### src/rtl/audiodac_ds_decim.sv
// Third-order CIC decimator that turns a 1-bit delta-sigma stream into 16-bit PCM,
// with a ready/ack output handshake and a sticky overrun flag.
module audiodac_ds_decim (
  input  logic        clk_i,
  input  logic        rst_n_i,
  input  logic        en_i,
  input  logic [1:0]  osr_i,
  input  logic        ds_i,
  output logic [15:0] data_o,
  output logic        rdy_o,
  input  logic        ack_i,
  output logic        ovr_o
);

  typedef enum logic [1:0] {
    ST_IDLE  = 2'd0,
    ST_FLUSH = 2'd1,
    ST_RUN   = 2'd2
  } state_e;

  state_e      state_q;
  logic [1:0]  osr_q;
  logic [7:0]  cnt_q;
  logic        flush_q;
  logic [24:0] int1_q, int2_q, int3_q;
  logic [24:0] dly1_q, dly2_q, dly3_q;
  logic [15:0] data_q;
  logic        rdy_q;
  logic        ovr_q;

  logic [24:0]        step_d;
  logic [24:0]        int1_d, int2_d, int3_d;
  logic [24:0]        diff1_d, diff2_d, diff3_d;
  logic signed [24:0] scaled_d;
  logic [7:0]         cnt_max_d;
  logic               tick_d;
  logic [15:0]        pcm_d;

  function automatic logic [15:0] sat16(input logic signed [24:0] v);
    logic [15:0] r;
    if (v > 25'sd32767) begin
      r = 16'h7FFF;
    end else if (v < 25'sh1FF_8000) begin
      r = 16'h8000;
    end else begin
      r = v[15:0];
    end
    return r;
  endfunction

  // Filter datapath: integrators see the current input bit so a tick includes it.
  always_comb begin
    step_d  = ds_i ? 25'h000_0001 : 25'h1FF_FFFF;
    int1_d  = int1_q + step_d;
    int2_d  = int2_q + int1_d;
    int3_d  = int3_q + int2_d;
    diff1_d = int3_d - dly1_q;
    diff2_d = diff1_d - dly2_q;
    diff3_d = diff2_d - dly3_q;
    case (osr_q)
      2'd0: begin
        cnt_max_d = 8'd31;
        scaled_d  = $signed(diff3_d);
      end
      2'd1: begin
        cnt_max_d = 8'd63;
        scaled_d  = $signed(diff3_d) >>> 3;
      end
      2'd2: begin
        cnt_max_d = 8'd127;
        scaled_d  = $signed(diff3_d) >>> 6;
      end
      2'd3: begin
        cnt_max_d = 8'd255;
        scaled_d  = $signed(diff3_d) >>> 9;
      end
      default: begin
        cnt_max_d = 8'd31;
        scaled_d  = $signed(diff3_d);
      end
    endcase
    tick_d = (cnt_q == cnt_max_d);
    pcm_d  = sat16(scaled_d);
  end

  // Control FSM, filter state and registered handshake outputs.
  always_ff @(posedge clk_i or negedge rst_n_i) begin
    if (!rst_n_i) begin
      state_q <= ST_IDLE;
      osr_q   <= 2'd0;
      cnt_q   <= 8'd0;
      flush_q <= 1'b0;
      int1_q  <= 25'd0;
      int2_q  <= 25'd0;
      int3_q  <= 25'd0;
      dly1_q  <= 25'd0;
      dly2_q  <= 25'd0;
      dly3_q  <= 25'd0;
      data_q  <= 16'd0;
      rdy_q   <= 1'b0;
      ovr_q   <= 1'b0;
    end else if (!en_i) begin
      state_q <= ST_IDLE;
      osr_q   <= 2'd0;
      cnt_q   <= 8'd0;
      flush_q <= 1'b0;
      int1_q  <= 25'd0;
      int2_q  <= 25'd0;
      int3_q  <= 25'd0;
      dly1_q  <= 25'd0;
      dly2_q  <= 25'd0;
      dly3_q  <= 25'd0;
      data_q  <= 16'd0;
      rdy_q   <= 1'b0;
      ovr_q   <= 1'b0;
    end else begin
      case (state_q)
        ST_IDLE: begin
          state_q <= ST_FLUSH;
          osr_q   <= osr_i;
        end
        ST_FLUSH, ST_RUN: begin
          int1_q <= int1_d;
          int2_q <= int2_d;
          int3_q <= int3_d;
          if (tick_d) begin
            cnt_q  <= 8'd0;
            dly1_q <= int3_d;
            dly2_q <= diff1_d;
            dly3_q <= diff2_d;
            // The first two results still carry the start-up transient.
            if (state_q == ST_FLUSH) begin
              if (flush_q) begin
                state_q <= ST_RUN;
              end else begin
                flush_q <= 1'b1;
              end
            end else if (!rdy_q || ack_i) begin
              data_q <= pcm_d;
              rdy_q  <= 1'b1;
            end else begin
              ovr_q <= 1'b1;
            end
          end else begin
            cnt_q <= cnt_q + 8'd1;
            if (ack_i) begin
              rdy_q <= 1'b0;
            end else begin
              rdy_q <= rdy_q;
            end
          end
        end
        default: begin
          state_q <= ST_IDLE;
        end
      endcase
    end
  end

  assign data_o = data_q;
  assign rdy_o  = rdy_q;
  assign ovr_o  = ovr_q;

endmodule
### config.mk
export PLATFORM = ihp-sg13g2
export DESIGN_NAME = audiodac_ds_decim
export DESIGN_NICKNAME = d
export VERILOG_FILES = /design/src/rtl/audiodac_ds_decim.sv
export SDC_FILE = /design/constraint.sdc
export NUM_CORES = 1
export LEC_CHECK = 0
export ABC_AREA = 1
export BUFFER_PORTS_ARGS = -buffer_cell sg13g2_buf_2
export CORE_UTILIZATION = 30
export CTS_BUF_LIST = sg13g2_buf_8
export CTS_CLUSTER_DIAMETER = 60
export DETAILED_ROUTE_END_ITERATION = 16
export PLACE_DENSITY_LB_ADDON = 0.3
export SKIP_CTS_REPAIR_TIMING = 1
export SYNTH_ARGS = -nofsm -noshare
export SYNTH_HDL_FRONTEND = slang
export SYNTH_SLANG_ARGS = --single-unit
### constraint.sdc
create_clock -name clk_i -period 14.5 [get_ports clk_i]
set_input_delay 0.725 -clock clk_i [delete_from_list [all_inputs] [get_ports clk_i]]
set_output_delay 0.725 -clock clk_i [all_outputs]
set_load 0.005 [all_outputs]
## After elaboration in Yosys (flattened, before gate mapping)

Index checks and enable logic that the tools add are counted.
Widths: inputs -> output; s select.

- ROM bits: 0
- Bits in writable memories: 0
- Latch bits: 0
- Register bits: 181
- Memories kept: 0

- Add/sub/neg operators: 7
- Shifts and indexed selects: 0
- Div/mod/pow operators: 0
- Bitwise logic cells: 0
- Eq/ne operators: 19
- Reductions and logical operators: 11
- Order comparisons: 2
- Multiply operators: 0
- Mux-type cells: 50

Operators by type and width:

| kind | number |
|---|---|
| $mux 25 | 16 |
| $mux 16 | 7 |
| $pmux 25 s4 | 1 |
| $add 25x25->25 | 3 |
| $sub 25x25->25 | 3 |
| $pmux 8 s4 | 1 |
| $gt 25x16->1 const B | 1 |
| $lt 25x16->1 const B | 1 |
| $mux 8 | 3 |
| $mux 1 | 15 |
| $mux 2 | 6 |
| $ne 3x3->1 const B | 4 |
| $reduce_and 4->1 | 3 |
| $ne 2x1->1 const B | 5 |
| $add 8x1->8 const B | 1 |
| $eq 8x8->1 | 1 |
| $eq 2x2->1 const B | 3 |
| $reduce_and 3->1 | 2 |
| $eq 2x1->1 const B | 2 |
| $logic_not 2->1 | 2 |
| $ne 2x2->1 const B | 2 |
| $pmux 2 s2 | 1 |
| $ne 3x1->1 const B | 1 |
| $ne 3x2->1 const B | 1 |
| 4 further kinds | 4 |

## Depth between registers and ports, before layout

Gate-level depths: netlist of the first run.

- Depth after elaboration: 16
- Gate-level depth with buffers: 69

## Worst setup path before layout of the first run

OpenSTA, ideal clock, no wires.

- Path kind: input to register
- Start point: input ds_i
- End point: register data_q[10] (netlist: data_o[10])
- Stages on the path: 51
- Arrival time: 5216 ps
- Setup time: 117 ps
- Path slack: 9167 ps
- Buffers on the path: 5
- Cell sequence: buf_16 -> nand2b_1 -> buf_8 -> nand2_1 -> xnor2_1 -> nand2b_2 -> inv_1 -> o21ai_1 -> nand2_2 -> nand2_1 -> nand2_2 -> nand2_2 -> nand2_2 -> nand2_2 -> nand3_1 -> nand2_2 -> nand3_1 -> nand2_2 -> (+15 left out) -> nand2_2 -> nand3_1 -> nand2_2 -> nand2_2 -> o21ai_1 -> xor2_1 -> xor2_1 -> xnor2_1 -> xnor2_1 -> nand2_2 -> o21ai_1 -> xor2_1 -> nand2_2 -> buf_8 -> buf_16 -> nand2_2 -> nand3_1 -> nand2_2

- Word-level cells in the longest chain between the ends: 16
- Elaborated cells between the ends (all ways): 17
- Those cells by class: 6 x add/sub; 2 x order compare; 9 x mux

Ends and longest elaborated chain:

| element | RTL line | text |
|---|---|---|
| start: declaration | 8 | `input logic ds_i,` |
| $mux 25 * | 53 | `step_d = ds_i ? 25'h000_0001 : 25'h1FF_FFFF;` |
| $add 25x25->25 * | 54 | `int1_d = int1_q + step_d;` |
| $add 25x25->25 * | 55 | `int2_d = int2_q + int1_d;` |
| $add 25x25->25 * | 56 | `int3_d = int3_q + int2_d;` |
| $sub 25x25->25 * | 57 | `diff1_d = int3_d - dly1_q;` |
| $sub 25x25->25 * | 58 | `diff2_d = diff1_d - dly2_q;` |
| $sub 25x25->25 * | 59 | `diff3_d = diff2_d - dly3_q;` |
| $pmux 25 s4 * | 60 | `case (osr_q)` |
| $lt 25x16->1 | 43 | `end else if (v < 25'sh1FF_8000) begin` |
| $mux 16 | 43 |  |
| $mux 16 * | 41 | `if (v > 25'sd32767) begin` |
| $mux 16 * | 138 | `end else if (!rdy_q \|\| ack_i) begin` |
| $mux 16 * | 132 | `if (state_q == ST_FLUSH) begin` |
| $mux 16 * | 126 | `if (tick_d) begin` |
| $mux 16 * | 117 | `case (state_q)` |
| $mux 16 * | 102 | `end else if (!en_i) begin` |
| end signal: assignment | 139 | `data_q <= pcm_d;` |
| end: declaration | 27 | `logic [15:0] data_q;` |

Mark *: on every way between the ends. The rest lies on a longest branch, timed or not. The select of a mux whose other input is x is not followed.
A chain may end at the register's enable or synchronous reset.

## Worst setup path after layout of the first run

- Start point: input ds_i
- End point: register data_q[14] (netlist: data_o[14])

Same word-level chain as after synthesis.

==> flow_metrics.py, run 1 <==
metrics = {
    "layout": {
        "final_common_cell": "nand2_1",
        "mostFrequentLayoutCells": "nand2_1 (658), inv_1 (243), o21ai_1 (194)",
        "drive_gt1_share_pct": 7.187,
        "areaGrowthSynthToFinish_pct": 4.093,
        "antenna_cells": 0,
        "num-nets-final": 2238,
        "multiInputGateArea_sq_mm": 0.01451,
        "regArea_sq_mm": 0.008867,
        "nFillCells": 5813,
    },
    "floorplan": {
        "taps": 0,
        "start_util_pct": 30.22,
        "die_x_microns": 327.7,
        "row_count": 77,
        "die_y_microns": 327.7,
        "core_area_sq_mm": 0.08508,
        "ios": 25,
        "die-area_sq_mm": 0.1074,
    },
    "hold_path": {
        "worstHoldPathType": "flip-flop to flip-flop",
        "min_path_cells": 2,
    },
    "sta": {
        "fanout_violations": 1,
        "min_period_ns": 6.585,
        "final.setup.tns_ns": 0,
        "hold_viol": 0,
        "worstMarginPinSlew_ns": 0.3773,
        "max_freq_mhz": 151.9,
        "skew_ns": 0.007534,
        "relSlewSlack_pct": 84.95,
        "setup_viol_count_final": 0,
        "slew_viol_final": 0,
        "rsz0062_at_grt": "no",
        "fin_crit_sh_pct": 45.41,
    },
    "critical_path": {
        "path_max_fanout": 8,
        "ff2ff_path_depth": 47,
        "endpoint_kind": "flip-flop",
        "required_ns": 14.70,
        "slowest_stage": "buf_1",
        "r2r_start": "int1_q[2]",
        "cp-endpoint": "data_o[14]",
        "critPathKind": "input pin to flip-flop",
        "cp_data_arrival_time_ns": 6.79,
        "reg2reg_slack_ns": 8.73,
        "slowest_delay_ns": 0.25,
        "startpoint_type": "input pin",
        "critPathLaunch": "ds_i",
        "r2r-end": "data_o[14]",
        "path_common_cell": "nand2_2",
    },
    "logic_synthesis": {
        "ys_seq_area_share_pct": 34.49,
        "syn_inst": 2170,
        "synth-simple-area-share_pct": 38.56,
        "syn_nets": 2177,
        "yosys_warnings": 1,
        "synth_xor_area_share_pct": 8.074,
        "syn_area_per_cell_sq_um": 11.85,
        "synth_cell_types": 33,
        "synth_area_sq_mm": 0.02571,
        "synth_compound_area_share_pct": 9.817,
        "synthMuxAreaShare_pct": 0,
        "synth_comb_area_leader": "simple AND/OR/NAND/NOR gates",
        "synth_seq_cells": 181,
    },
    "clocking": {
        "cts_sinks": 181,
        "cts_inserted_buffers": 49,
        "cts.clk_slew.worst_paths_ns": 0.03,
        "clockRootBuffer": "buf_8",
        "clock_path_buffers": 3,
        "cts_tree": "built",
        "htree_levels": 5,
        "clk_latency_ns": 0.32,
    },
    "routing": {
        "drt_wl_total_microns": 47010,
        "via_count": 12770,
        "drt_iter0_markers": 466,
        "drc_errors": 0,
        "ant_nets": 0,
        "viasPerCell": 5.699,
        "dr.pass1.iters": 4,
        "wl_per_cell_microns": 20.98,
    },
    "placed_design": {
        "hpwl_microns": 37020,
        "io_buffers": 24,
        "gp_congestion": 0.4406,
    },
    "global_routing": {
        "grt_max_degree": 17,
        "grt_pass1_wl_microns": 78180,
        "antenna_found_initial": 0,
        "first_global_vias": 13100,
        "grtUsageTotal_pct": 5.844,
        "gr-total-overflow": 0,
    },
    "run_status": {
        "violations": "max-fanout violations",
        "status": "finished with violations",
    },
    "run": {
        "cap_viol_max_count": 0,
    },
}
[cell type report]
type / count / share of cell area [%]
inverter: 235 / 4.841
timing repair buffer: 114 / 3.254
clock inverter: 11 / 0.2237
multi-input combinational: 1650 / 54.23
sequential: 181 / 33.13
clock buffer: 49 / 4.319
[worst min-delay path by stage]
stage	startpoint	endpoint	slack (ns)
2_1_floorplan	dly3_q[0]	dly3_q[0]	0.27
3_3_place_gp	dly3_q[0]	dly3_q[0]	0.28
3_5_place_dp	int2_q[22]	int2_q[22]	0.28
4_1_cts	int2_q[22]	int2_q[22]	0.29
5_1_grt	data_o[4]	data_o[4]	0.31
6_report	int3_q[15]	int3_q[15]	0.29
[cells in the mapped netlist]
cell,number,area (sq um)
nand2_1,658,4776
inv_1,232,1263
o21ai_1,194,1760
nor2_1,182,1321
dfrbpq_1,181,8867
nand3_1,172,1560
xnor2_1,112,1626
buf_1,82,595.1
nand2_2,74,805.6
nand2b_1,70,635.0
a21oi_1,58,526.2
xor2_1,31,450.0
nor2b_1,25,226.8
and2_1,24,217.7
nor4_1,12,130.6
a221oi_1,7,101.6
buf_4,7,101.6
nand3b_1,7,88.91
a21oi_2,6,87.09
buf_8,6,141.5
buf_2,5,45.36
nor3_1,4,36.29
a21o_1,3,38.10
buf_16,3,136.1
nor2_2,3,32.66
inv_2,2,14.52
nand2b_2,2,29.03
nand4_1,2,21.77
or2_1,2,18.14
a22oi_1,1,10.85
and3_1,1,12.70
dlygate4sd2_1,1,14.52
inv_8,1,18.14
[per-stage QoR]
| stage | worst slack, ns | hold WS [ns] | instance area [sq um] | util, % | std cells |
|---|---|---|---|---|---|
| detailed placement | 7.532 | 0.2823 | 25540 | 30.02 | 2180 |
| finish | 7.915 | 0.2879 | 26760 | 31.45 | 2240 |
| floorplan | 9.167 | 0.2679 | 25710 | - | 2170 |
| CTS | 7.848 | 0.2911 | 26760 | 31.45 | 2240 |
| global route | 7.044 | 0.3069 | 26760 | 31.45 | 2240 |
| global placement | 7.783 | 0.2804 | 25540 | 30.02 | 2180 |
[critical path: cells and delay by family]
family | cells | cell delay [ns]
AOI/OAI and AO/OA | 3 | 0.40
xor gates and xnor gates | 9 | 1.67
buffers and inverters | 5 | 0.81
and+or+nand+nor | 33 | 3.16
[metal layers]
layer	GRT usage, %	routed length (microns)	vias up	share of wire, %
Metal5	0	0	-	0
Metal4	0	584	0	1.2
Metal3	9.508	20620	109	44
Metal2	14.30	25800	5626	55
Metal1	-	-	7031	-
[flip-flops by register name (all words and copies together), names as in the netlist]
signal / count
int2_q: 25
data_o: 16
dly2_q: 25
dly3_q: 25
int1_q: 25
cnt_q: 8
osr_q: 2
dly1_q: 25
int3_q: 25
rdy_o: 1
state_q: 2
ovr_o: 1
flush_q: 1
[kinds of logic (layout without fill, tap and decap cells)]
logic type             Yosys count  count (layout)
AO/OA/AOI/OAI                  269             269
XOR/XNOR                       143             143
buffers and inverters          339             409
flip-flops                     181             181
AND/OR/NAND/NOR               1238            1238
Power of run 1 is not shown: default switching activity piles up to over one toggle a cycle in this logic, so the estimate is an artifact.
==> run 2, diff against run 1 <==
==> constraint.sdc (replaced) <==
create_clock -name clk_i -period 6.3 [get_ports clk_i]
set_input_delay 0.315 -clock clk_i [delete_from_list [all_inputs] [get_ports clk_i]]
set_output_delay 0.315 -clock clk_i [all_outputs]
set_load 0.005 [all_outputs]
==> flow_metrics.py, run 2 (synthesis gave the netlist of run 1 again) <==
metrics = {
    "critical_path": {
        "slowest_delay_ns": 0.24,
        "slowest_stage": "xnor2_1",
        "path_common_cell": "nand2_1",
        "startpoint_type": "input pin",
        "critPathKind": "input pin to flip-flop",
        "required_ns": 6.50,
        "critPathTopFamily": "simple AND/OR/NAND/NOR gates",
        "endpoint_kind": "flip-flop",
        "cp_data_arrival_time_ns": 5.79,
        "path_max_fanout": 8,
        "cp.buffers_inverters": 4,
    },
    "layout": {
        "multiInputGateArea_sq_mm": 0.01452,
        "regArea_sq_mm": 0.008867,
        "final_core_util_pct": 31.70,
        "mostFrequentLayoutCells": "nand2_1 (657), inv_1 (243), o21ai_1 (194)",
        "antenna_cells": 0,
        "final_common_cell": "nand2_1",
        "areaGrowthSynthToFinish_pct": 4.898,
        "nFillCells": 5815,
        "drive_gt1_share_pct": 7.326,
        "num-nets-final": 2264,
    },
    "placed_design": {
        "hpwl_microns": 37700,
        "gp_congestion": 0.4373,
        "place_ws_ns": 0.2121,
        "io_buffers": 24,
    },
    "clocking": {
        "cts_sinks": 181,
        "cts_tree": "built",
        "cts.clk_slew.worst_paths_ns": 0.03,
        "htree_levels": 5,
        "clock_path_buffers": 3,
        "clk_latency_ns": 0.32,
        "cts_inserted_buffers": 49,
        "clockRootBuffer": "buf_8",
    },
    "sta": {
        "fanout_violations": 1,
        "min_period_ns": 5.594,
        "fin_crit_sh_pct": 88.79,
        "setup_viol_count_final": 0,
        "hold_viol": 0,
        "skew_ns": 0.006614,
        "slew_viol_final": 0,
        "max_freq_mhz": 178.8,
        "relSlewSlack_pct": 81.34,
        "final.setup.tns_ns": 0,
        "worstMarginPinSlew_ns": 0.4680,
        "rsz0062_at_grt": "no",
        "fin_ws_ns": 0.7063,
    },
    "routing": {
        "drt_iter0_markers": 556,
        "drc_errors": 0,
        "drt_wl_total_microns": 48140,
        "ant_nets": 0,
        "via_count": 12980,
        "wl_per_cell_microns": 21.24,
        "viasPerCell": 5.726,
        "dr.pass1.iters": 4,
    },
    "global_routing": {
        "grt_max_degree": 17,
        "gr-total-overflow": 0,
        "antenna_found_initial": 0,
        "first_global_vias": 13210,
        "grtUsageTotal_pct": 5.942,
        "grt_pass1_wl_microns": 79170,
    },
    "run_status": {
        "violations": "max-fanout violations",
        "status": "finished with violations",
    },
    "hold_path": {
        "worstHoldPathType": "input pin to flip-flop",
    },
    "floorplan": {
        "ios": 25,
        "start_util_pct": 30.22,
        "die_y_microns": 327.7,
        "die_x_microns": 327.7,
        "row_count": 77,
        "taps": 0,
        "core_area_sq_mm": 0.08508,
        "die-area_sq_mm": 0.1074,
    },
    "run": {
        "cap_viol_max_count": 0,
    },
}
[run 2: cell count changes in the layout (fill, tap and decap cells not counted)]
| cell | before | now |
|---|---|---|
| nand2_1 | 658 | 657 |
| nor2_2 | 3 | 4 |
| buf_1 | 90 | 113 |
| nor2_1 | 182 | 181 |
| buf_4 | 0 | 1 |
| buf_2 | 24 | 26 |
| nand2_2 | 74 | 75 |
[run 2: worst reg2reg max path, delay by kind of cell (launching register included)]
kind	cells	stage delay, ns
AO/OA/AOI/OAI	1	0.14
AND/OR/NAND/NOR	43	4.09
buffers and inverters	2	0.25
XOR/XNOR	5	0.69
flip-flops	1	0.28
[run 2: area by class of cell]
class	count	share of cell area, %
sequential	181	32.88
inverter	235	4.804
timing repair buffer	140	3.970
clock inverter	11	0.2220
multi-input combinational	1650	53.84
clock buffer	49	4.286
[run 2: stage by stage]
stage	instance area, sq um	hold WS (ns)	std cells
CTS	26830	0.1592	2249
floorplan	25710	0.2679	2170
global placement	25610	0.2802	2189
finish	26970	0.1954	2266
detailed placement	25610	0.2814	2189
global route	26970	0.1456	2266
[run 2: routing by layer]
metal   vias up  wire length (microns)  track usage, %
Metal3      163                  20810           9.540
Metal2     5725                  26410           14.65
Metal5        -                      0               0
Metal1     7087                      -               -
Metal4        0                    918         0.05139
[run 2: final timing paths]
path                       startpoint    endpoint  slack [ns]  cells after the start
setup / recovery                 ds_i  data_o[14]        0.71                     50
hold / removal               osr_i[0]    osr_q[0]        0.20                      3
setup reg to reg            int1_q[0]  data_o[14]        0.73                     51
hold reg to reg            int2_q[19]  int2_q[19]        0.29                      2
max in group asynchronous     rst_n_i   int1_q[2]        4.41                      8
min in group asynchronous     rst_n_i  data_o[15]        0.28                      1
Power of run 2 is left out for the same reason.
==> run 3, diff against run 2 <==
--- a/config.mk
+++ b/config.mk
@@ -13,6 +13,7 @@
 export DETAILED_ROUTE_END_ITERATION = 16
 export PLACE_DENSITY_LB_ADDON = 0.3
 export SKIP_CTS_REPAIR_TIMING = 1
+export SLEW_MARGIN = 20
 export SYNTH_ARGS = -nofsm -noshare
 export SYNTH_HDL_FRONTEND = slang
 export SYNTH_SLANG_ARGS = --single-unit
==> constraint.sdc (replaced) <==
create_clock -name clk_i -period 6.58 [get_ports clk_i]
set_input_delay 0.329 -clock clk_i [delete_from_list [all_inputs] [get_ports clk_i]]
set_output_delay 0.329 -clock clk_i [all_outputs]
set_load 0.005 [all_outputs]
==> flow_metrics.py, run 3 (synthesis gave the netlist of run 1 again) <==
metrics = {
    "clocking": {
        "clock_path_buffers": 3,
        "clk_latency_ns": 0.32,
        "htree_levels": 5,
        "cts.clk_slew.worst_paths_ns": 0.03,
        "clockRootBuffer": "buf_8",
        "cts_inserted_buffers": 49,
        "cts_tree": "built",
        "cts_sinks": 181,
    },
    "layout": {
        "nFillCells": 5811,
        "final_common_cell": "nand2_1",
        "antenna_cells": 0,
        "mostFrequentLayoutCells": "nand2_1 (658), inv_1 (243), o21ai_1 (194)",
        "areaGrowthSynthToFinish_pct": 4.418,
        "drive_gt1_share_pct": 7.241,
        "num-nets-final": 2249,
        "final_cells": 2251,
    },
    "global_routing": {
        "gr-total-overflow": 0,
        "grt_max_degree": 17,
        "grt_pass1_wl_microns": 79230,
        "antenna_found_initial": 0,
        "first_global_vias": 13110,
        "grtUsageTotal_pct": 5.957,
    },
    "critical_path": {
        "startpoint_type": "input pin",
        "slowest_delay_ns": 0.23,
        "cp-endpoint": "data_o[13]",
        "path_max_fanout": 8,
        "required_ns": 6.78,
        "slowest_stage": "xor2_1",
        "ff2ff_path_depth": 45,
        "path_common_cell": "nand2_2",
        "r2r-end": "data_o[13]",
        "critPathKind": "input pin to flip-flop",
        "reg2reg_slack_ns": 0.87,
        "critPathLaunch": "ds_i",
        "critPathTopFamily": "simple AND/OR/NAND/NOR gates",
        "endpoint_kind": "flip-flop",
        "cp.buffers_inverters": 4,
        "cp.depth": 51,
        "cp_data_arrival_time_ns": 6.06,
        "r2r_start": "int1_q[0]",
    },
    "run_status": {
        "violations": "max-fanout violations",
        "status": "finished with violations",
    },
    "routing": {
        "drt_iter0_markers": 446,
        "via_count": 12910,
        "ant_nets": 0,
        "drc_errors": 0,
        "drt_wl_total_microns": 47820,
        "dr.pass1.iters": 4,
        "wl_per_cell_microns": 21.24,
        "viasPerCell": 5.735,
    },
    "sta": {
        "skew_ns": 0.008304,
        "max_freq_mhz": 170.9,
        "relSlewSlack_pct": 82.36,
        "fin_hold_ws_ns": 0.2213,
        "fin_crit_sh_pct": 88.92,
        "slew_viol_final": 0,
        "hold_viol": 0,
        "fin_ws_ns": 0.7289,
        "min_period_ns": 5.851,
        "fanout_violations": 1,
        "worstMarginPinSlew_ns": 0.4423,
        "final.setup.tns_ns": 0,
        "setup_viol_count_final": 0,
        "rsz0062_at_grt": "no",
    },
    "placed_design": {
        "io_buffers": 24,
        "place_ws_ns": 0.3529,
        "gp_congestion": 0.4572,
        "dp.cells": 2184,
        "hpwl_microns": 37680,
    },
    "floorplan": {
        "row_count": 77,
        "die-area_sq_mm": 0.1074,
        "die_x_microns": 327.7,
        "ios": 25,
        "start_util_pct": 30.22,
        "die_y_microns": 327.7,
        "taps": 0,
        "core_area_sq_mm": 0.08508,
    },
    "run": {
        "cap_viol_max_count": 0,
    },
    "hold_path": {
        "worstHoldPathType": "input pin to flip-flop",
    },
}
[run 3: cell types whose count changed in the layout (fill, tap and decap cells not counted), sizes merged]
cell / change
buf: -15
[run 3: area by class of cell]
type | instances | area (sq um) | share of cell area [%]
multi-input combinational | 1650 | 14510 | 54.06
clock buffer | 49 | 1156 | 4.306
clock inverter | 11 | 59.88 | 0.2230
sequential | 181 | 8867 | 33.03
timing repair buffer | 125 | 954.4 | 3.555
inverter | 235 | 1295 | 4.826
[run 3: metal layers]
| layer | part of all wire [%] | up-vias | routed length [microns] | track usage, % |
|---|---|---|---|---|
| Metal1 | - | 7049 | - | - |
| Metal2 | 55 | 5714 | 26130 | 14.76 |
| Metal4 | 1.9 | 5 | 890 | 0.07906 |
| Metal3 | 43 | 142 | 20760 | 9.483 |
| Metal5 | 0.088 | - | 42 | 0 |
[run 3: through the flow]
stage | instance area, sq um | utilization, %
after global routing | 26840 | 31.55
after global placement | 25570 | 30.06
final | 26840 | 31.55
after detailed placement | 25570 | 30.06
after floorplan | 25710 | -
after CTS | 26790 | 31.49
[run 3: worst min-delay path by stage]
stage / from / endpoint / slack (ns) / depth (start not counted)
floorplan: dly3_q[0] / dly3_q[0] / 0.27 / 2
global placement: dly3_q[11] / dly3_q[11] / 0.28 / 2
detailed placement: int2_q[14] / int2_q[14] / 0.28 / 2
CTS: osr_i[0] / osr_q[0] / 0.20 / 3
global route: osr_i[1] / osr_q[1] / 0.19 / 3
finish: osr_i[0] / osr_q[0] / 0.22 / 3
[run 3: worst reg2reg max path, delay by kind of cell, from the launching register on]
kind | cells | stage delay [ns]
AND/OR/NAND/NOR | 33 | 3.30
flip-flops | 1 | 0.28
buffers and inverters | 1 | 0.18
AO/OA/AOI/OAI | 3 | 0.35
XOR/XNOR | 8 | 1.49
Power of run 3 is left out for the same reason.
